This design was run with modified .lib files in place of the original ASAP7 PDK's. Gate delays, capacitances and power were changed (see the excerpt below), so these are not the results of the original ASAP7. The PDK's .lef, .gds and wire RC files are unchanged.

**config.mk**
```make
export PLATFORM = asap7
export DESIGN_NAME = adpll_lock_sequencer
export DESIGN_NICKNAME = d
export VERILOG_FILES = /design/src/rtl/adpll_pkg.sv /design/src/rtl/updn_pattern_detector.sv /design/src/rtl/adpll_lock_sequencer.sv
export SDC_FILE = /design/constraint.sdc
export NUM_CORES = 1
export LEC_CHECK = 0
export BC_NLDM_LIB_FILES = /design/modified/asap7sc7p5t_AO_RVT_FF_nldm_211120.lib /design/modified/asap7sc7p5t_INVBUF_RVT_FF_nldm_220122.lib /design/modified/asap7sc7p5t_OA_RVT_FF_nldm_211120.lib /design/modified/asap7sc7p5t_SIMPLE_RVT_FF_nldm_211120.lib /design/modified/asap7sc7p5t_SEQ_RVT_FF_nldm_220123.lib
export BUFFER_PORTS_ARGS = -buffer_cell BUFx2_ASAP7_75t_R
export CORE_ASPECT_RATIO = 1.1
export CORE_MARGIN = 2.5
export CORE_UTILIZATION = 65
export CORNER = BC
export CTS_BUF_LIST = BUFx8_ASAP7_75t_R
export DETAILED_ROUTE_END_ITERATION = 6
export GPL_TIMING_DRIVEN = 0
export PLACE_DENSITY = 0.84
export SYNTH_ARGS = -nofsm -noshare
export SYNTH_HDL_FRONTEND = slang
export SYNTH_SLANG_ARGS = --single-unit
export TNS_END_PERCENT = 100
```
**constraint.sdc**
```tcl
# times in ps, capacitances in fF
create_clock -name phase_clk_i -period 420 [get_ports phase_clk_i]
set_input_delay 84 -clock phase_clk_i [delete_from_list [all_inputs] [get_ports phase_clk_i]]
set_output_delay 84 -clock phase_clk_i [all_outputs]
set_load 2 [all_outputs]
```
**src/rtl/adpll_pkg.sv**
```systemverilog
// Shared types and default timing parameters for the ADPLL lock sequencer
// and its up/down pattern detector.
package adpll_pkg;

    typedef enum logic [2:0] {
        ST_IDLE      = 3'd0,
        ST_RESET     = 3'd1,
        ST_FREQ_ACQ  = 3'd2,
        ST_PHASE_ACQ = 3'd3,
        ST_LOCKED    = 3'd4,
        ST_FAIL      = 3'd5
    } state_e;

    // DIR_NEU doubles as "no direction seen yet" when held as the last direction.
    typedef enum logic [1:0] {
        DIR_NEU = 2'd0,
        DIR_UP  = 2'd1,
        DIR_DN  = 2'd2
    } dir_e;

    localparam int DEF_RST_PULSE = 2;
    localparam int DEF_LOCK_CNT  = 16;
    localparam int DEF_LOSS_CNT  = 8;
    localparam int DEF_TIMEOUT   = 255;
    localparam int DEF_MAX_RETRY = 3;

    // Phase-detector outputs are active-low; both asserted is ambiguous and treated as neutral.
    function automatic dir_e decode_dir(input logic p_up, input logic p_down);
        dir_e d;
        d = DIR_NEU;
        if (!p_up && p_down) d = DIR_UP;
        else if (p_up && !p_down) d = DIR_DN;
        return d;
    endfunction

endpackage

```
**src/rtl/updn_pattern_detector.sv**
```systemverilog
// Decodes the phase-detector up/down pattern, remembers the last direction and
// maintains the lock-qualify and loss-run counters with look-ahead hit flags.
module updn_pattern_detector
    import adpll_pkg::*;
#(
    parameter int LOCK_CNT = DEF_LOCK_CNT,
    parameter int LOSS_CNT = DEF_LOSS_CNT
) (
    input  logic phase_clk_i,
    input  logic reset_n_i,
    input  logic p_up_i,
    input  logic p_down_i,
    input  logic clear_i,
    input  logic qual_en_i,
    input  logic run_en_i,
    output logic qual_hit_o,
    output logic run_hit_o
);

    localparam int QW = $clog2(LOCK_CNT + 1);
    localparam int RW = $clog2(LOSS_CNT + 1);
    localparam logic [QW-1:0] QUAL_MAX  = QW'(LOCK_CNT);
    localparam logic [QW-1:0] QUAL_LAST = QW'(LOCK_CNT - 1);
    localparam logic [RW-1:0] RUN_MAX   = RW'(LOSS_CNT);
    localparam logic [RW-1:0] RUN_LAST  = RW'(LOSS_CNT - 1);

    dir_e          dir;
    dir_e          last_dir_q, last_dir_d;
    logic [QW-1:0] qual_q, qual_d;
    logic [RW-1:0] run_q, run_d;
    logic          is_repeat;

    always_comb begin
        dir        = decode_dir(p_up_i, p_down_i);
        is_repeat  = (dir != DIR_NEU) && (dir == last_dir_q);
        last_dir_d = last_dir_q;
        qual_d     = qual_q;
        run_d      = run_q;
        if (clear_i) begin
            last_dir_d = DIR_NEU;
            qual_d     = '0;
            run_d      = '0;
        end else begin
            if ((qual_en_i || run_en_i) && (dir != DIR_NEU))
                last_dir_d = dir;
            if (qual_en_i)
                qual_d = is_repeat ? '0 : ((qual_q == QUAL_MAX) ? qual_q : qual_q + 1'b1);
            if (run_en_i)
                run_d = !is_repeat ? '0 : ((run_q == RUN_MAX) ? run_q : run_q + 1'b1);
        end
    end

    // Hits look at the current sample so the FSM reacts on the same edge that samples it.
    assign qual_hit_o = qual_en_i && !clear_i && !is_repeat && (qual_q >= QUAL_LAST);
    assign run_hit_o  = run_en_i && !clear_i && is_repeat && (run_q >= RUN_LAST);

    always_ff @(posedge phase_clk_i or negedge reset_n_i) begin
        if (!reset_n_i) begin
            last_dir_q <= DIR_NEU;
            qual_q     <= '0;
            run_q      <= '0;
        end else begin
            last_dir_q <= last_dir_d;
            qual_q     <= qual_d;
            run_q      <= run_d;
        end
    end

endmodule

```
**src/rtl/adpll_lock_sequencer.sv**
```systemverilog
// Lock-acquisition sequencer: pulses the DCO controller reset, waits for frequency
// lock, qualifies phase lock, watches for loss and retries within a bounded budget.
module adpll_lock_sequencer
    import adpll_pkg::*;
#(
    parameter int RST_PULSE = DEF_RST_PULSE,
    parameter int LOCK_CNT  = DEF_LOCK_CNT,
    parameter int LOSS_CNT  = DEF_LOSS_CNT,
    parameter int TIMEOUT   = DEF_TIMEOUT,
    parameter int MAX_RETRY = DEF_MAX_RETRY
) (
    input  logic       phase_clk_i,
    input  logic       reset_n_i,
    input  logic       enable_i,
    input  logic       p_up_i,
    input  logic       p_down_i,
    input  logic       freq_lock_i,
    output logic       ctrl_reset_o,
    output logic       pll_lock_o,
    output logic       lock_lost_o,
    output logic       fail_o,
    output logic [1:0] retry_cnt_o,
    output logic [2:0] state_o
);

    localparam int TW = $clog2(TIMEOUT + 1);
    localparam int PW = $clog2(RST_PULSE + 1);
    localparam logic [TW-1:0] TIMER_LAST = TW'(TIMEOUT - 1);
    localparam logic [PW-1:0] PULSE_LAST = PW'(RST_PULSE - 1);
    localparam logic [1:0]    RETRY_MAX  = 2'(MAX_RETRY);

    logic [1:0]    sync_q;
    state_e        state_q;
    logic [TW-1:0] timer_q;
    logic [PW-1:0] pulse_q;
    logic [1:0]    retry_q;
    logic          ctrl_reset_q, pll_lock_q, lock_lost_q, fail_q;
    logic          qual_hit, run_hit, retry_req;

    updn_pattern_detector #(
        .LOCK_CNT(LOCK_CNT),
        .LOSS_CNT(LOSS_CNT)
    ) u_detector (
        .phase_clk_i(phase_clk_i),
        .reset_n_i  (reset_n_i),
        .p_up_i     (p_up_i),
        .p_down_i   (p_down_i),
        .clear_i    (!(state_q == ST_PHASE_ACQ || state_q == ST_LOCKED)),
        .qual_en_i  (state_q == ST_PHASE_ACQ),
        .run_en_i   (state_q == ST_LOCKED),
        .qual_hit_o (qual_hit),
        .run_hit_o  (run_hit)
    );

    assign retry_req = ((state_q == ST_FREQ_ACQ) && (timer_q == TIMER_LAST)) ||
                       ((state_q == ST_PHASE_ACQ) && ((timer_q == TIMER_LAST) || !freq_lock_i));

    // Reset assertion is immediate; release only reaches the FSM after two flops.
    always_ff @(posedge phase_clk_i or negedge reset_n_i) begin
        if (!reset_n_i) sync_q <= 2'b00;
        else            sync_q <= {sync_q[0], 1'b1};
    end

    always_ff @(posedge phase_clk_i or negedge reset_n_i) begin
        if (!reset_n_i) begin
            state_q      <= ST_IDLE;
            ctrl_reset_q <= 1'b1;
            pll_lock_q   <= 1'b0;
            lock_lost_q  <= 1'b0;
            fail_q       <= 1'b0;
            retry_q      <= '0;
            timer_q      <= '0;
            pulse_q      <= '0;
        end else if (sync_q[1]) begin
            lock_lost_q <= 1'b0;
            if (!enable_i) begin
                state_q      <= ST_IDLE;
                ctrl_reset_q <= 1'b1;
                pll_lock_q   <= 1'b0;
                fail_q       <= 1'b0;
                retry_q      <= '0;
                timer_q      <= '0;
                pulse_q      <= '0;
            end else if (retry_req) begin
                ctrl_reset_q <= 1'b1;
                timer_q      <= '0;
                pulse_q      <= '0;
                if (retry_q == RETRY_MAX) begin
                    state_q <= ST_FAIL;
                    fail_q  <= 1'b1;
                end else begin
                    state_q <= ST_RESET;
                    retry_q <= retry_q + 1'b1;
                end
            end else begin
                case (state_q)
                    ST_IDLE: begin
                        state_q      <= ST_RESET;
                        ctrl_reset_q <= 1'b1;
                        retry_q      <= '0;
                        timer_q      <= '0;
                        pulse_q      <= '0;
                    end
                    ST_RESET: begin
                        if (pulse_q == PULSE_LAST) begin
                            state_q      <= ST_FREQ_ACQ;
                            ctrl_reset_q <= 1'b0;
                        end else begin
                            pulse_q <= pulse_q + 1'b1;
                        end
                    end
                    ST_FREQ_ACQ: begin
                        timer_q <= timer_q + 1'b1;
                        if (freq_lock_i) state_q <= ST_PHASE_ACQ;
                    end
                    ST_PHASE_ACQ: begin
                        timer_q <= timer_q + 1'b1;
                        if (qual_hit) begin
                            state_q    <= ST_LOCKED;
                            pll_lock_q <= 1'b1;
                            timer_q    <= '0;
                        end
                    end
                    // A loss from lock restarts with a fresh retry budget.
                    ST_LOCKED: begin
                        if (run_hit || !freq_lock_i) begin
                            state_q      <= ST_RESET;
                            ctrl_reset_q <= 1'b1;
                            pll_lock_q   <= 1'b0;
                            lock_lost_q  <= 1'b1;
                            retry_q      <= '0;
                            pulse_q      <= '0;
                            timer_q      <= '0;
                        end
                    end
                    ST_FAIL: begin
                        ctrl_reset_q <= 1'b1;
                        fail_q       <= 1'b1;
                    end
                    default: begin
                        state_q      <= ST_IDLE;
                        ctrl_reset_q <= 1'b1;
                        pll_lock_q   <= 1'b0;
                        fail_q       <= 1'b0;
                        retry_q      <= '0;
                    end
                endcase
            end
        end
    end

    assign ctrl_reset_o = ctrl_reset_q;
    assign pll_lock_o   = pll_lock_q;
    assign lock_lost_o  = lock_lost_q;
    assign fail_o       = fail_q;
    assign retry_cnt_o  = retry_q;
    assign state_o      = state_q;

endmodule

```
**asap7_excerpts/config.mk**
```make
# Some lines of asap7/config.mk
# The design's config.mk overrides what is set with ?=.
export DONT_USE_CELLS          = *x1p*_ASAP7* *xp*_ASAP7*
export DONT_USE_CELLS          += SDF* ICG*
export MIN_ROUTING_LAYER       ?= M2
export MIN_CLK_ROUTING_LAYER   ?= M4
export MAX_ROUTING_LAYER       ?= M7
```
**asap7_excerpts/tech.lef**
```lef
# Some lines of asap7/lef/asap7_tech_1x_201209.lef
LAYER M1
  TYPE ROUTING ;
  DIRECTION VERTICAL ;
  PITCH 0.036 ;
  WIDTH 0.018 ;
END M1
LAYER M2
  TYPE ROUTING ;
  DIRECTION HORIZONTAL ;
  WIDTH 0.018 ;
  PITCH 0.045 0.036 ;
END M2
LAYER M3
  TYPE ROUTING ;
  DIRECTION VERTICAL ;
  PITCH 0.036 ;
  WIDTH 0.018 ;
END M3
LAYER M4
  TYPE ROUTING ;
  DIRECTION HORIZONTAL ;
  PITCH 0.048 ;
  WIDTH 0.024 ;
END M4
LAYER M5
  TYPE ROUTING ;
  DIRECTION VERTICAL ;
  PITCH 0.048 ;
  WIDTH 0.024 ;
END M5
LAYER M6
  TYPE ROUTING ;
  DIRECTION HORIZONTAL ;
  PITCH 0.064 ;
  WIDTH 0.032 ;
END M6
LAYER M7
  TYPE ROUTING ;
  DIRECTION VERTICAL ;
  PITCH 0.064 ;
  WIDTH 0.032 ;
  TYPE ROUTING ;
  DIRECTION VERTICAL ;
END M7
# Some lines of asap7/lef/asap7sc7p5t_28_R_1x_220121a.lef
SITE asap7sc7p5t
  CLASS CORE ;
  SIZE 0.054 BY 0.270 ;
END asap7sc7p5t
```
**asap7_excerpts/setRC.tcl**
```tcl
# Some lines of asap7/setRC.tcl
# kohm/um and fF/um, for estimates until the routed wires are extracted.
set_layer_rc -layer M2 -resistance 4.62311E-02 -capacitance 1.84542E-01
set_layer_rc -layer M3 -resistance 3.63251E-02 -capacitance 1.53955E-01
set_layer_rc -layer M4 -resistance 2.03083E-02 -capacitance 1.89434E-01
set_layer_rc -layer M5 -resistance 1.93005E-02 -capacitance 1.71593E-01
set_layer_rc -layer M6 -resistance 1.18619E-02 -capacitance 1.76146E-01
set_layer_rc -layer M7 -resistance 1.25311E-02 -capacitance 1.47030E-01
set_wire_rc -signal -resistance 3.23151E-02 -capacitance 1.73323E-01
set_wire_rc -clock -resistance 5.13971E-02 -capacitance 1.44549E-01
```
**asap7_excerpts/modified/cells.lib**
```liberty
/* Modified .lib (not the original ASAP7 values) */
/* Excerpt of the modified library that the flow read. It holds, for a selection of cell families,
   the type with the most total area after synthesis (run 1). Some cells of the worst setup path
   after synthesis (run 1) are included. Some of that path's arcs have their delay table, with only
   the index points near the path's slews and loads. Where several tables fit an arc's edges, the
   slowest sets its delay; tables that set no delay on this path are left out. The other tables are
   samples, cut to their first index points. All files have the units and conditions of the first.
   Other cells, attributes and tables are omitted. */
/* /design/modified/asap7sc7p5t_AO_RVT_FF_nldm_211120.lib (modified) */
library (asap7sc7p5t_AO_RVT_FF_nldm_211120) {
  delay_model : table_lookup;
  capacitive_load_unit (1,ff);
  leakage_power_unit : "1pW";
  time_unit : "1ps";
  voltage_unit : "1V";
  nom_voltage : 0.77;
  lu_table_template (delay_template_7x7_x1) {
    variable_1 : input_net_transition;
    variable_2 : total_output_net_capacitance;
  }
  power_lut_template (power_template_7x7_x1) {
    variable_1 : input_transition_time;
    variable_2 : total_output_net_capacitance;
  }
  cell (AO21x1_ASAP7_75t_R) {
    area : 0.08748;
    leakage_power () {
      value : 121.382;
    }
    pin (Y) {
      direction : output;
      function : "(A1 * A2) + (B)";
      internal_power () {
        related_pin : "B";
        when : "(!A1 * !A2)";
        rise_power (power_template_7x7_x1) {
          index_1 ("5, 10, 20");
          index_2 ("0.72, 1.44, 2.88");
          values ( \
            "0.204283, 0.213894, 0.222228", \
            "0.194474, 0.202383, 0.211009", \
            "0.188731, 0.1959, 0.20501" \
          );
        }
      }
    }
    pin (A1) {
      direction : input;
      capacitance : 0.508407;
    }
    pin (A2) {
      direction : input;
      capacitance : 0.520022;
    }
    pin (B) {
      direction : input;
      capacitance : 0.52026;
    }
  }
  cell (AO32x1_ASAP7_75t_R) {
    area : 0.11664;
    pin (Y) {
      direction : output;
      function : "(A1 * A2 * A3) + (B1 * B2)";
      timing () {
        related_pin : "A2";
        timing_sense : positive_unate;
        timing_type : combinational;
        when : "(A1 * A3 * B1 * !B2)";
        cell_fall (delay_template_7x7_x1) {
          index_1 ("10, 20, 40");
          index_2 ("0.72, 1.44");
          values ( \
            "24.1783, 26.9381", \
            "26.7735, 29.5253", \
            "31.2671, 34.0565" \
          );
        }
      }
    }
    pin (A1) {
      direction : input;
      capacitance : 0.455865;
    }
    pin (A2) {
      direction : input;
      capacitance : 0.385184;
    }
    pin (A3) {
      direction : input;
      capacitance : 0.424307;
    }
    pin (B1) {
      direction : input;
      capacitance : 0.398445;
    }
    pin (B2) {
      direction : input;
      capacitance : 0.363333;
    }
  }
}
/* /design/modified/asap7sc7p5t_INVBUF_RVT_FF_nldm_220122.lib (modified) */
library (asap7sc7p5t_INVBUF_RVT_FF_nldm_211120) {
  lu_table_template (delay_template_7x7_x1) {
    variable_1 : input_net_transition;
    variable_2 : total_output_net_capacitance;
  }
  power_lut_template (power_template_7x7_x1) {
    variable_1 : input_transition_time;
    variable_2 : total_output_net_capacitance;
  }
  cell (BUFx3_ASAP7_75t_R) {
    area : 0.08748;
    pin (Y) {
      direction : output;
      function : "A";
      timing () {
        related_pin : "A";
        timing_sense : positive_unate;
        timing_type : combinational;
        cell_fall (delay_template_7x7_x1) {
          index_1 ("5, 10");
          index_2 ("1.44, 2.88");
          values ( \
            "14.2451, 16.1293", \
            "16.1334, 18.0189" \
          );
        }
      }
    }
    pin (A) {
      direction : input;
      capacitance : 0.499329;
    }
  }
  cell (BUFx4f_ASAP7_75t_R) {
    area : 0.11664;
    leakage_power () {
      value : 274.852;
    }
    pin (Y) {
      direction : output;
      function : "A";
    }
    pin (A) {
      direction : input;
      capacitance : 0.784764;
    }
  }
  cell (INVx1_ASAP7_75t_R) {
    area : 0.04374;
    leakage_power () {
      value : 55.1214;
    }
    pin (Y) {
      direction : output;
      function : "!A";
      timing () {
        related_pin : "A";
        timing_sense : negative_unate;
        timing_type : combinational;
        cell_rise (delay_template_7x7_x1) {
          index_1 ("5, 10, 20");
          index_2 ("0.72, 1.44");
          values ( \
            "5.92027, 8.17137", \
            "7.60503, 10.0883", \
            "9.98929, 13.2878" \
          );
        }
      }
      internal_power () {
        related_pin : "A";
        rise_power (power_template_7x7_x1) {
          index_1 ("5, 10, 20");
          index_2 ("0.72, 1.44, 2.88");
          values ( \
            "0.204509, 0.210626, 0.215644", \
            "0.196907, 0.200589, 0.204314", \
            "0.199563, 0.201001, 0.202201" \
          );
        }
      }
    }
    pin (A) {
      direction : input;
      capacitance : 0.560647;
    }
  }
}
/* /design/modified/asap7sc7p5t_OA_RVT_FF_nldm_211120.lib (modified) */
library (asap7sc7p5t_OA_RVT_FF_nldm_211120) {
  lu_table_template (delay_template_7x7_x1) {
    variable_1 : input_net_transition;
    variable_2 : total_output_net_capacitance;
  }
  cell (OA211x2_ASAP7_75t_R) {
    area : 0.11664;
    pin (Y) {
      direction : output;
      function : "(A1 * B * C) + (A2 * B * C)";
      timing () {
        related_pin : "B";
        timing_sense : positive_unate;
        timing_type : combinational;
        when : "(A1 * A2 * C)";
        cell_fall (delay_template_7x7_x1) {
          index_1 ("10, 20, 40");
          index_2 ("1.44, 2.88, 5.76");
          values ( \
            "32.8569, 36.3364, 41.8826", \
            "36.6415, 40.1259, 45.6742", \
            "45.0632, 48.5085, 54.0502" \
          );
        }
      }
    }
    pin (A1) {
      direction : input;
      capacitance : 0.470814;
    }
    pin (A2) {
      direction : input;
      capacitance : 0.496265;
    }
    pin (B) {
      direction : input;
      capacitance : 0.380205;
    }
    pin (C) {
      direction : input;
      capacitance : 0.389117;
    }
  }
  cell (OAI21x1_ASAP7_75t_R) {
    area : 0.11664;
    leakage_power () {
      value : 122.71;
    }
    pin (Y) {
      direction : output;
      function : "(!A1 * !A2) + (!B)";
    }
    pin (A1) {
      direction : input;
      capacitance : 1.07811;
    }
    pin (A2) {
      direction : input;
      capacitance : 0.93866;
    }
    pin (B) {
      direction : input;
      capacitance : 1.19963;
    }
  }
}
/* /design/modified/asap7sc7p5t_SIMPLE_RVT_FF_nldm_211120.lib (modified) */
library (asap7sc7p5t_SIMPLE_RVT_FF_nldm_250407) {
  lu_table_template (delay_template_7x7) {
    variable_1 : input_net_transition;
    variable_2 : total_output_net_capacitance;
  }
  cell (AND4x1_ASAP7_75t_R) {
    area : 0.10206;
    cell_leakage_power : 94.316;
    leakage_power () {
      value : 94.316;
    }
    pin (Y) {
      direction : output;
      function : "(A * B * C * D)";
    }
    pin (A) {
      direction : input;
      capacitance : 0.637862;
    }
    pin (B) {
      direction : input;
      capacitance : 0.595443;
    }
    pin (C) {
      direction : input;
      capacitance : 0.593748;
    }
    pin (D) {
      direction : input;
      capacitance : 0.611154;
    }
  }
  cell (AND4x2_ASAP7_75t_R) {
    area : 0.11664;
    pin (Y) {
      direction : output;
      function : "(A * B * C * D)";
      timing () {
        related_pin : "B";
        timing_sense : positive_unate;
        timing_type : combinational;
        cell_fall (delay_template_7x7) {
          index_1 ("10, 20");
          index_2 ("1.44, 2.88, 5.76, 11.52");
          values ( \
            "17.9879, 20.6382, 25.2539, 33.8425", \
            "21.8819, 24.55, 29.183, 37.7794" \
          );
        }
      }
    }
    pin (A) {
      direction : input;
      capacitance : 0.637143;
    }
    pin (B) {
      direction : input;
      capacitance : 0.595233;
    }
    pin (C) {
      direction : input;
      capacitance : 0.593026;
    }
    pin (D) {
      direction : input;
      capacitance : 0.610225;
    }
  }
  cell (MAJx2_ASAP7_75t_R) {
    area : 0.13122;
    cell_leakage_power : 119.145;
    leakage_power () {
      value : 119.145;
    }
    pin (Y) {
      direction : output;
      function : "(A * B) + (A * C) + (B * C)";
      timing () {
        related_pin : "A";
        timing_sense : positive_unate;
        timing_type : combinational;
        cell_rise (delay_template_7x7) {
          index_1 ("5, 10");
          index_2 ("1.44, 2.88");
          values ( \
            "23.779, 27.458", \
            "25.8457, 29.519" \
          );
        }
      }
    }
    pin (A) {
      direction : input;
      capacitance : 0.613883;
    }
    pin (B) {
      direction : input;
      capacitance : 1.16315;
    }
    pin (C) {
      direction : input;
      capacitance : 1.00167;
    }
  }
  cell (NAND2x1_ASAP7_75t_R) {
    area : 0.08748;
    cell_leakage_power : 136.553;
    leakage_power () {
      value : 136.553;
    }
    pin (Y) {
      direction : output;
      function : "(!A) + (!B)";
      timing () {
        related_pin : "A";
        timing_sense : negative_unate;
        timing_type : combinational;
        cell_rise (delay_template_7x7) {
          index_1 ("5, 10");
          index_2 ("0.72, 1.44");
          values ( \
            "7.36719, 9.26934", \
            "8.92428, 10.8378" \
          );
        }
      }
    }
    pin (A) {
      direction : input;
      capacitance : 1.07898;
    }
    pin (B) {
      direction : input;
      capacitance : 1.08055;
    }
  }
  cell (NOR2x1_ASAP7_75t_R) {
    area : 0.08748;
    cell_leakage_power : 41.2856;
    leakage_power () {
      value : 41.2856;
    }
    pin (Y) {
      direction : output;
      function : "(!A * !B)";
      timing () {
        related_pin : "A";
        timing_sense : negative_unate;
        timing_type : combinational;
        cell_rise (delay_template_7x7) {
          index_1 ("5, 10");
          index_2 ("0.72, 1.44");
          values ( \
            "11.4636, 14.6553", \
            "13.5227, 16.8162" \
          );
        }
      }
    }
    pin (A) {
      direction : input;
      capacitance : 1.02407;
    }
    pin (B) {
      direction : input;
      capacitance : 1.03794;
    }
  }
  cell (OR3x1_ASAP7_75t_R) {
    area : 0.08748;
    cell_leakage_power : 122.315;
    leakage_power () {
      value : 122.315;
    }
    pin (Y) {
      direction : output;
      function : "(A) + (B) + (C)";
    }
    pin (A) {
      direction : input;
      capacitance : 0.509882;
    }
    pin (B) {
      direction : input;
      capacitance : 0.478286;
    }
    pin (C) {
      direction : input;
      capacitance : 0.504089;
    }
  }
  cell (OR4x2_ASAP7_75t_R) {
    area : 0.11664;
    pin (Y) {
      direction : output;
      function : "(A) + (B) + (C) + (D)";
      timing () {
        related_pin : "D";
        timing_sense : positive_unate;
        timing_type : combinational;
        cell_fall (delay_template_7x7) {
          index_1 ("5, 10, 20, 40");
          index_2 ("1.44, 2.88");
          values ( \
            "41.0855, 45.3479", \
            "42.1349, 46.396", \
            "44.0414, 48.3003", \
            "47.4663, 51.7234" \
          );
        }
      }
    }
    pin (A) {
      direction : input;
      capacitance : 0.512423;
    }
    pin (B) {
      direction : input;
      capacitance : 0.478897;
    }
    pin (C) {
      direction : input;
      capacitance : 0.477113;
    }
    pin (D) {
      direction : input;
      capacitance : 0.491178;
    }
  }
  cell (TIEHIx1_ASAP7_75t_R) {
    area : 0.04374;
    cell_leakage_power : 0.778361;
    leakage_power () {
      value : 0.778361;
    }
    pin (H) {
      direction : output;
      function : "1";
    }
  }
  cell (XNOR2x2_ASAP7_75t_R) {
    area : 0.16038;
    cell_leakage_power : 145.103;
    leakage_power () {
      value : 145.103;
    }
    pin (Y) {
      direction : output;
      function : "(A * B) + (!A * !B)";
      timing () {
        related_pin : "A";
        timing_sense : non_unate;
        timing_type : combinational;
        cell_rise (delay_template_7x7) {
          index_1 ("5, 10");
          index_2 ("1.44, 2.88, 5.76");
          values ( \
            "27.7853, 30.8236, 36.2785", \
            "29.3335, 32.3791, 37.8285" \
          );
        }
      }
    }
    pin (A) {
      direction : input;
      capacitance : 0.735923;
    }
    pin (B) {
      direction : input;
      capacitance : 0.689751;
    }
  }
}
/* /design/modified/asap7sc7p5t_SEQ_RVT_FF_nldm_220123.lib (modified) */
library (asap7sc7p5t_SEQ_RVT_FF_nldm_220123) {
  lu_table_template (delay_template_7x7) {
    variable_1 : input_net_transition;
    variable_2 : total_output_net_capacitance;
  }
  power_lut_template (passive_power_template_7x1) {
    variable_1 : input_transition_time;
  }
  cell (DFFASRHQNx1_ASAP7_75t_R) {
    area : 0.37908;
    leakage_power () {
      value : 179.231;
    }
    pin (QN) {
      direction : output;
      function : "IQN";
      timing () {
        related_pin : "CLK";
        timing_sense : non_unate;
        timing_type : rising_edge;
        cell_rise (delay_template_7x7) {
          index_1 ("5, 10");
          index_2 ("0.72, 1.44, 2.88");
          values ( \
            "35.0967, 38.452, 43.9901", \
            "36.5361, 39.9009, 45.4417" \
          );
        }
      }
    }
    pin (CLK) {
      direction : input;
      capacitance : 0.327049;
      internal_power () {
        when : "(!D * !RESETN * !SETN * !QN)";
        rise_power (passive_power_template_7x1) {
          index_1 ("5, 10");
          values ( \
            "0.4014, 0.395592" \
          );
        }
      }
    }
    pin (D) {
      direction : input;
      capacitance : 0.405229;
    }
    pin (RESETN) {
      direction : input;
      capacitance : 0.521891;
    }
    pin (SETN) {
      direction : input;
      capacitance : 0.756899;
    }
    ff (IQN,IQNN) {
      clear : "!SETN";
      clocked_on : "CLK";
      next_state : "!D";
      preset : "!RESETN";
    }
  }
}
```
# results with the modified .lib
* Use of the excerpt's cells after synthesis (run 1) *
cells by type
  library cell                   count  area (um^2)
  DFFASRHQNx1                    32     12.131
  AO21x1                         27     2.362
  INVx1                          36     1.575
  NAND2x1                        14     1.225
  OAI21x1                        10     1.166
  AO32x1                         7      0.816
  AND4x1                         7      0.714
  OR3x1                          8      0.700
  NOR2x1                         7      0.612
  AND4x2                         4      0.467
  BUFx4f                         4      0.467
  OA211x2                        4      0.467
  BUFx3                          5      0.437
  MAJx2                          2      0.262
  XNOR2x2                        1      0.160
  OR4x2                          1      0.117
  TIEHIx1                        1      0.044
  types not in the excerpt (20)  61     6.605
  all cells                      231    30.326

* Slew, load and delay along the worst setup path after synthesis (run 1) *
Ideal clock, no wire load.

launch
  kind = input-to-reg
  arrival at the input port = 84.0 ps

arc by arc
  library cell  pins     edges         slew at the input (ps)  fanout  load capacitance (fF)  arc delay (ps)
  BUFx2         A -> Y   fall -> fall  0.0                     5       3.93                   18.0
  OR4x2         D -> Y   fall -> fall  15.1                    2       1.57                   43.5
  OA211x2       B -> Y   fall -> fall  16.0                    1       0.96                   34.0
  BUFx6f        A -> Y   fall -> fall  12.1                    9       6.19                   18.5
  AND4x2        B -> Y   fall -> fall  10.2                    8       3.14                   21.2
  AO32x1        A2 -> Y  fall -> fall  14.0                    1       0.50                   24.4
  BUFx3         A -> Y   fall -> fall  8.7                     1       0.40                   14.3

at the end point
  arrival = 257.8 ps
  data required time = 415.4 ps
  path slack = 157.5 ps

# results with the modified .lib
==> results of run 1 <==
## critical path: cells and delay by family (launching register included)
kind	cells	cell delay, ps
DFF	1	53
buffers and inverters	1	15
and+or+nand+nor	3	135
AOI/OAI and AO/OA	2	39
## state kept, by name (all words and copies together), names as in the netlist
name	cells
ctrl_reset_o	1
fail_o	1
lock_lost_o	1
pll_lock_o	1
pulse_q	2
retry_cnt_o	2
state_o	3
sync_q	2
timer_q	8
u_detector.last_dir_q	2
u_detector.qual_q	5
u_detector.run_q	4
## cell families (layout without fill, tap and decap cells)
family          Yosys count  in the layout  share of synthesized area
fa+ha+maj                 2              2                    0.00865
simple gates             72             72                      0.227
other cells               1             33                    0.00144
flops                    32             32                      0.400
compound gates           70             70                      0.249
buf+inv                  52             73                      0.103
xor+xnor                  2              2                     0.0106
## final timing paths
kind	endpoint	slack [ps]	cells after the start
worst max register to register	timer_q[4]	165	6
worst min register to register	sync_q[1]	31	1
worst max-delay path	timer_q[4]	165	6
worst min-delay path	sync_q[1]	31	1
min in group asynchronous	retry_cnt_o[0]	59	1
max in group asynchronous	ctrl_reset_o	327	1
## metrics by stage
stage | setup slack (ps) | cells | utilization
finish | 165 | 334 | 0.816
global route | 157 | 334 | 0.816
CTS | 166 | 334 | 0.816
global placement | 134 | 326 | 0.787
floorplan | 158 | 263 | -
detailed placement | 134 | 326 | 0.787
## synth_stat cells (2+ instances only)
| cell type | count |
|---|---|
| AND4x2 | 4 |
| AND4x1 | 7 |
| OR5x1 | 4 |
| DFFASRHQNx1 | 32 |
| OAI21x1 | 10 |
| OA21x2 | 8 |
| OR3x1 | 8 |
| BUFx2 | 4 |
| AND2x2 | 8 |
| OR2x2 | 5 |
| BUFx3 | 5 |
| AO21x1 | 27 |
| AO32x1 | 7 |
| MAJx2 | 2 |
| NAND2x1 | 14 |
| AOI21x1 | 6 |
| OAI22x1 | 2 |
| OA211x2 | 4 |
| AND3x1 | 7 |
| AO22x1 | 3 |
| NOR2x1 | 7 |
| OR4x1 | 3 |
| INVx1 | 36 |
| OR3x4 | 2 |
| BUFx4f | 4 |
## layout by cell type (no fill, tap or decap), types with 8 or more instances in the layout
master	synthesis	layout
NAND2x1	14	14
OAI21x1	10	10
AND2x2	8	8
OA21x2	8	8
INVx1	36	36
TIEHIx1	1	33
OR3x1	8	8
AO21x1	27	27
DFFASRHQNx1	32	32
BUFx2	4	17
## layout make-up
class / instances / area [µm²] / share of cell area
multi-input combinational: 146 / 15.0 / 0.424
sequential: 32 / 12.1 / 0.343
inverter: 37 / 1.68 / 0.0473
buffer: 15 / 1.46 / 0.0412
tap: 50 / 1.46 / 0.0412
tie: 33 / 1.44 / 0.0408
clock buffer: 7 / 1.22 / 0.0346
timing repair buffer: 13 / 0.948 / 0.0268
clock inverter: 1 / 0.0583 / 0.00165
## metal layers
layer / global-route usage / up-vias / wire length (µm)
M1: - / 870 / -
M2: 0.0968 / 1224 / 194
M3: 0.107 / 122 / 303
M4: 0.0144 / 18 / 39
M5: 0.0150 / 0 / 15
M6: 0 / 0 / 0
M7: 0 / - / 0
## power groups by stage
stage | registers [mW] | clock network [mW] | logic [mW]
floorplan | 0.122 | 0 | 0.149
global placement | 0.123 | 0 | 0.169
detailed placement | 0.123 | 0 | 0.170
CTS | 0.121 | 0.0997 | 0.171
global route | 0.122 | 0.104 | 0.178
finish | 0.121 | 0.0987 | 0.171
==> impl_metrics.ini, run 1 <==
[clocking]
cts_tree = built
hold_buffers = 0
cts_setup_buffers = 0
cts.clk_slew.worst_paths_ps = 11
clock_path_buffers = 2
post_cts_resized = 0
clock_sinks = 32
insertion_delay_ps = 40
htreeDepth = 2
numCtsBuffers = 5
cts-root-buf = BUFx8

[power_and_ir_drop]
clockPowerShare = 0.253
comb_power_share = 0.437
ir_worst_vdd_uv = 2530
p_leak_nw = 26.0
pwr-share-seq = 0.310
power.density_mw_per_mm2 = 11000
total_power_uw = 391
sw_frac_of_total = 0.305
p_int_uw = 272
power_switching_uw = 119

[floorplanning]
rows = 25
initial_core_util = 0.699
io_pins = 15
fp.coreArea_um2 = 43.4
fp.dieH_um = 12.2
die_area_um2 = 140
die_w_um = 11.5

[synthesis]
yosysUniqueCellTypes = 37
ys_ff_latch = 32
yosysTopAreaCell = DFFASRHQNx1
ys_top_cells_by_area = DFFASRHQNx1, AO21x1, INVx1
syn_area_per_cell_um2 = 0.131
synth_area_um2 = 30.3
yosysTopAreaCellShare = 0.400
synth_ff_type = DFFASRHQNx1
synth_warnings = 1
ys_seq_area_frac = 0.400
async_reset_ff_frac = 1.00
netlist_instances = 231

[setup_path]
slowest_stage = NOR2x1
r2r_start = state_o[2]
startpoint_type = flip-flop
crit_chain = NOR2x1, AND3x1, AOI21x1, AND4x2, AO32x1, BUFx3
end_kind = flip-flop
crit_type = reg -> reg
cp.required_ps = 448
critical_path_arrival_ps = 283
crit_fanout = 10
critPathMaxStageDelay_ps = 55
cp-startpoint = state_o[2]

[final_layout]
final_nets = 289
stdcell_area_um2 = 35.4
diodes = 0
drive_gt1_frac = 0.261
nFillCells = 208
synthToLayoutAreaGrowth_pct = 16.8

[sta]
final_hold_viol_count = 0
setup_violations = 0
fin_tns_setup_ps = 0
min_period_ps = 255
fmax_mhz = 3920
holdWs_ps = 30.6
fin_crit_sh = 0.607
finClkSkew_ps = 1.17
worst_pin_slew_ps = 85.8
slew_viol_final = 0
slew_headroom = 0.732
rsz0062_at_grt = false

[route]
antenna_left = 0
drc = 0
via_count = 2234
via_per_inst = 6.69
drtIter0Drc = 86
wirelength_um = 552
post_drt_wl_per_cell_um = 1.65
drt-pass1-iter-count = 3

[min_path]
hold_class = reg -> reg
min_from = sync_q[0]

[global_routing]
grt_first_pass_wirelength_um = 914
grt_max_degree = 33
grt.total_usage = 0.0484
overflow = 0
grt_pass1_vias = 2009

[status]
status = finished clean

[place]
portBuffers = 13
placed_cell_area_um2 = 34.1
dp_hpwl_um = 407
routabilityCongestion = 0.537

[flow_run]
max_cap_violations = 0
Note: power is estimated with default switching activity, not from simulation.
==> inputs of run 2 (changes only) <==
- ABC_AREA: default -> 1
- CORE_UTILIZATION: 65 -> 63
- PLACE_DENSITY: 0.84 -> 0.82
- clock period: 420 -> 260 ps (I/O delays scaled with it)
# results with the modified .lib
==> run 2 against run 1 <==
  * Total power is 87% higher
  * Combinational power is 120% higher
  * Cell count is 24% higher
  * Clock skew is 0.22 ps higher
  * Flip-flop and latch count stayed put
  * Area after synthesis is 24% higher
  * Sequential power is 64% higher
  * Final area is 21% higher
==> impl_metrics.ini, run 2 <==
[synthesis]
synth.most_common_cell = NAND2x1
yosysTopAreaCellShare = 0.323
synth_top_cells_by_count = NAND2x1, INVx1, DFFASRHQNx1, OAI21x1, NAND3x1
ys_top_cells_by_area = DFFASRHQNx1, NAND2x1, NAND3x1
synth_ff_type = DFFASRHQNx1
syn_area_per_cell_um2 = 0.124
ys_seq_area_frac = 0.323
ys_ff_latch = 32
synth_warnings = 1
netlist_instances = 302
yosysUniqueCellTypes = 27
async_reset_ff_frac = 1.00
synth_area_um2 = 37.6
yosysTopAreaCell = DFFASRHQNx1

[sta]
worst_slack_ps = 12.6
rsz0062_at_grt = false
slew_headroom = 0.732
fin_tns_setup_ps = 0
min_period_ps = 247
holdWs_ps = 27.9
setup_violations = 0
finClkSkew_ps = 1.40
final_hold_viol_count = 0
fin_crit_sh = 0.951
slew_viol_final = 0
worst_pin_slew_ps = 85.8
fmax_mhz = 4040

[place]
dp_hpwl_um = 475
portBuffers = 13
dp.cells = 405
place_ws_ps = 9.11
routabilityCongestion = 0.560
placed_cell_area_um2 = 41.6

[final_layout]
fin_util = 0.751
final_common_cell = NAND2x1
largest_reg_flops = 8
regMostFlops = timer_q
stdcell_area_um2 = 42.9
finalNonFillerCells = 413
final_nets = 360
multi_input_area_um2 = 21.4
seq_area_um2 = 12.1
drive_gt1_frac = 0.192
diodes = 0
top_regs = timer_q: 8 flops, u_detector.qual_q: 5 flops, u_detector.run_q: 4 flops
synthToLayoutAreaGrowth_pct = 14.2
layout_common_cells = NAND2x1, INVx1, TIEHIx1
nFillCells = 321

[clocking]
cts-root-buf = BUFx8
clock_sinks = 32
clock_path_buffers = 2
cts.clk_slew.worst_paths_ps = 11
post_cts_resized = 0
hold_buffers = 0
htreeDepth = 2
cts_setup_buffers = 0
cts_tree = built
insertion_delay_ps = 40
numCtsBuffers = 5

[power_and_ir_drop]
power.density_mw_per_mm2 = 17100
ir_worst_vdd_uv = 5400
p_leak_nw = 34.5
total_power_uw = 733

[route]
via_count = 2422
drt-pass1-iter-count = 2
wirelength_um = 601
via_per_inst = 5.86
post_drt_wl_per_cell_um = 1.46
antenna_left = 0
drtIter0Drc = 41
drc = 0

[setup_path]
end_kind = flip-flop
crit_type = reg -> reg
r2r_cells = 10
reg2reg_slack_ps = 13
cp.required_ps = 287
critical_path_arrival_ps = 274
crit_fanout = 10
startpoint_type = flip-flop

[floorplanning]
fp.coreArea_um2 = 57.1
rows = 29
io_pins = 15
die_w_um = 12.4
fp.dieH_um = 13.1
die_area_um2 = 162
initial_core_util = 0.658

[flow_run]
max_cap_violations = 0

[status]
status = finished clean

[global_routing]
grt_first_pass_wirelength_um = 1030
grt_max_degree = 33
grt_pass1_vias = 2278
grt.total_usage = 0.0482
overflow = 0

[min_path]
hold_class = in -> async
## run 2: area by class of cell
type                       instances  area share
buffer                             9      0.0190
clock inverter                     1     0.00136
sequential                        32       0.283
timing repair buffer              13      0.0221
tie                               33      0.0337
inverter                          66      0.0738
tap                               58      0.0394
multi-input combinational        194       0.499
clock buffer                       7      0.0286
## run 2: metal layers
metal  track usage  wire length [µm]
M2           0.107               229
M3          0.0991               309
M4          0.0136                39
M5          0.0140                22
M6               0                 0
M7               0                 0
## run 2: power breakdown
| part | internal, mW | switching (mW) |
|---|---|---|
| clock network | 0.110 | 0.0500 |
| logic | 0.145 | 0.230 |
| registers | 0.176 | 0.0216 |
## run 2: final timing paths
kind | from | to
min | reset_n_i | retry_cnt_o[0]
max reg2reg | state_o[0] | timer_q[5]
max | state_o[0] | timer_q[5]
max in group asynchronous | reset_n_i | ctrl_reset_o
min reg2reg | sync_q[0] | sync_q[1]
min in group phase_clk_i | sync_q[0] | sync_q[1]
## run 2: kinds of logic (layout without fill, tap and decap cells)
group / count (synthesis) / count (layout) / share of synthesized area
other: 1 / 33 / 0.00116
AOI/OAI and AO/OA: 60 / 60 / 0.182
DFF: 32 / 32 / 0.323
and+or+nand+nor: 126 / 126 / 0.354
xor gates and xnor gates: 8 / 8 / 0.0342
buffers and inverters: 75 / 96 / 0.106
## run 2: critical path, cell delays in order (launching register included)
cell,delay [ps]
DFFASRHQNx1,56
NAND2x2,24
INVx2,11
NAND2x2,16
AOI21x1,18
AOI21x1,21
AOI21x1,17
NAND2x2,23
BUFx6f,27
NAND2x2,7
OAI21x1,6
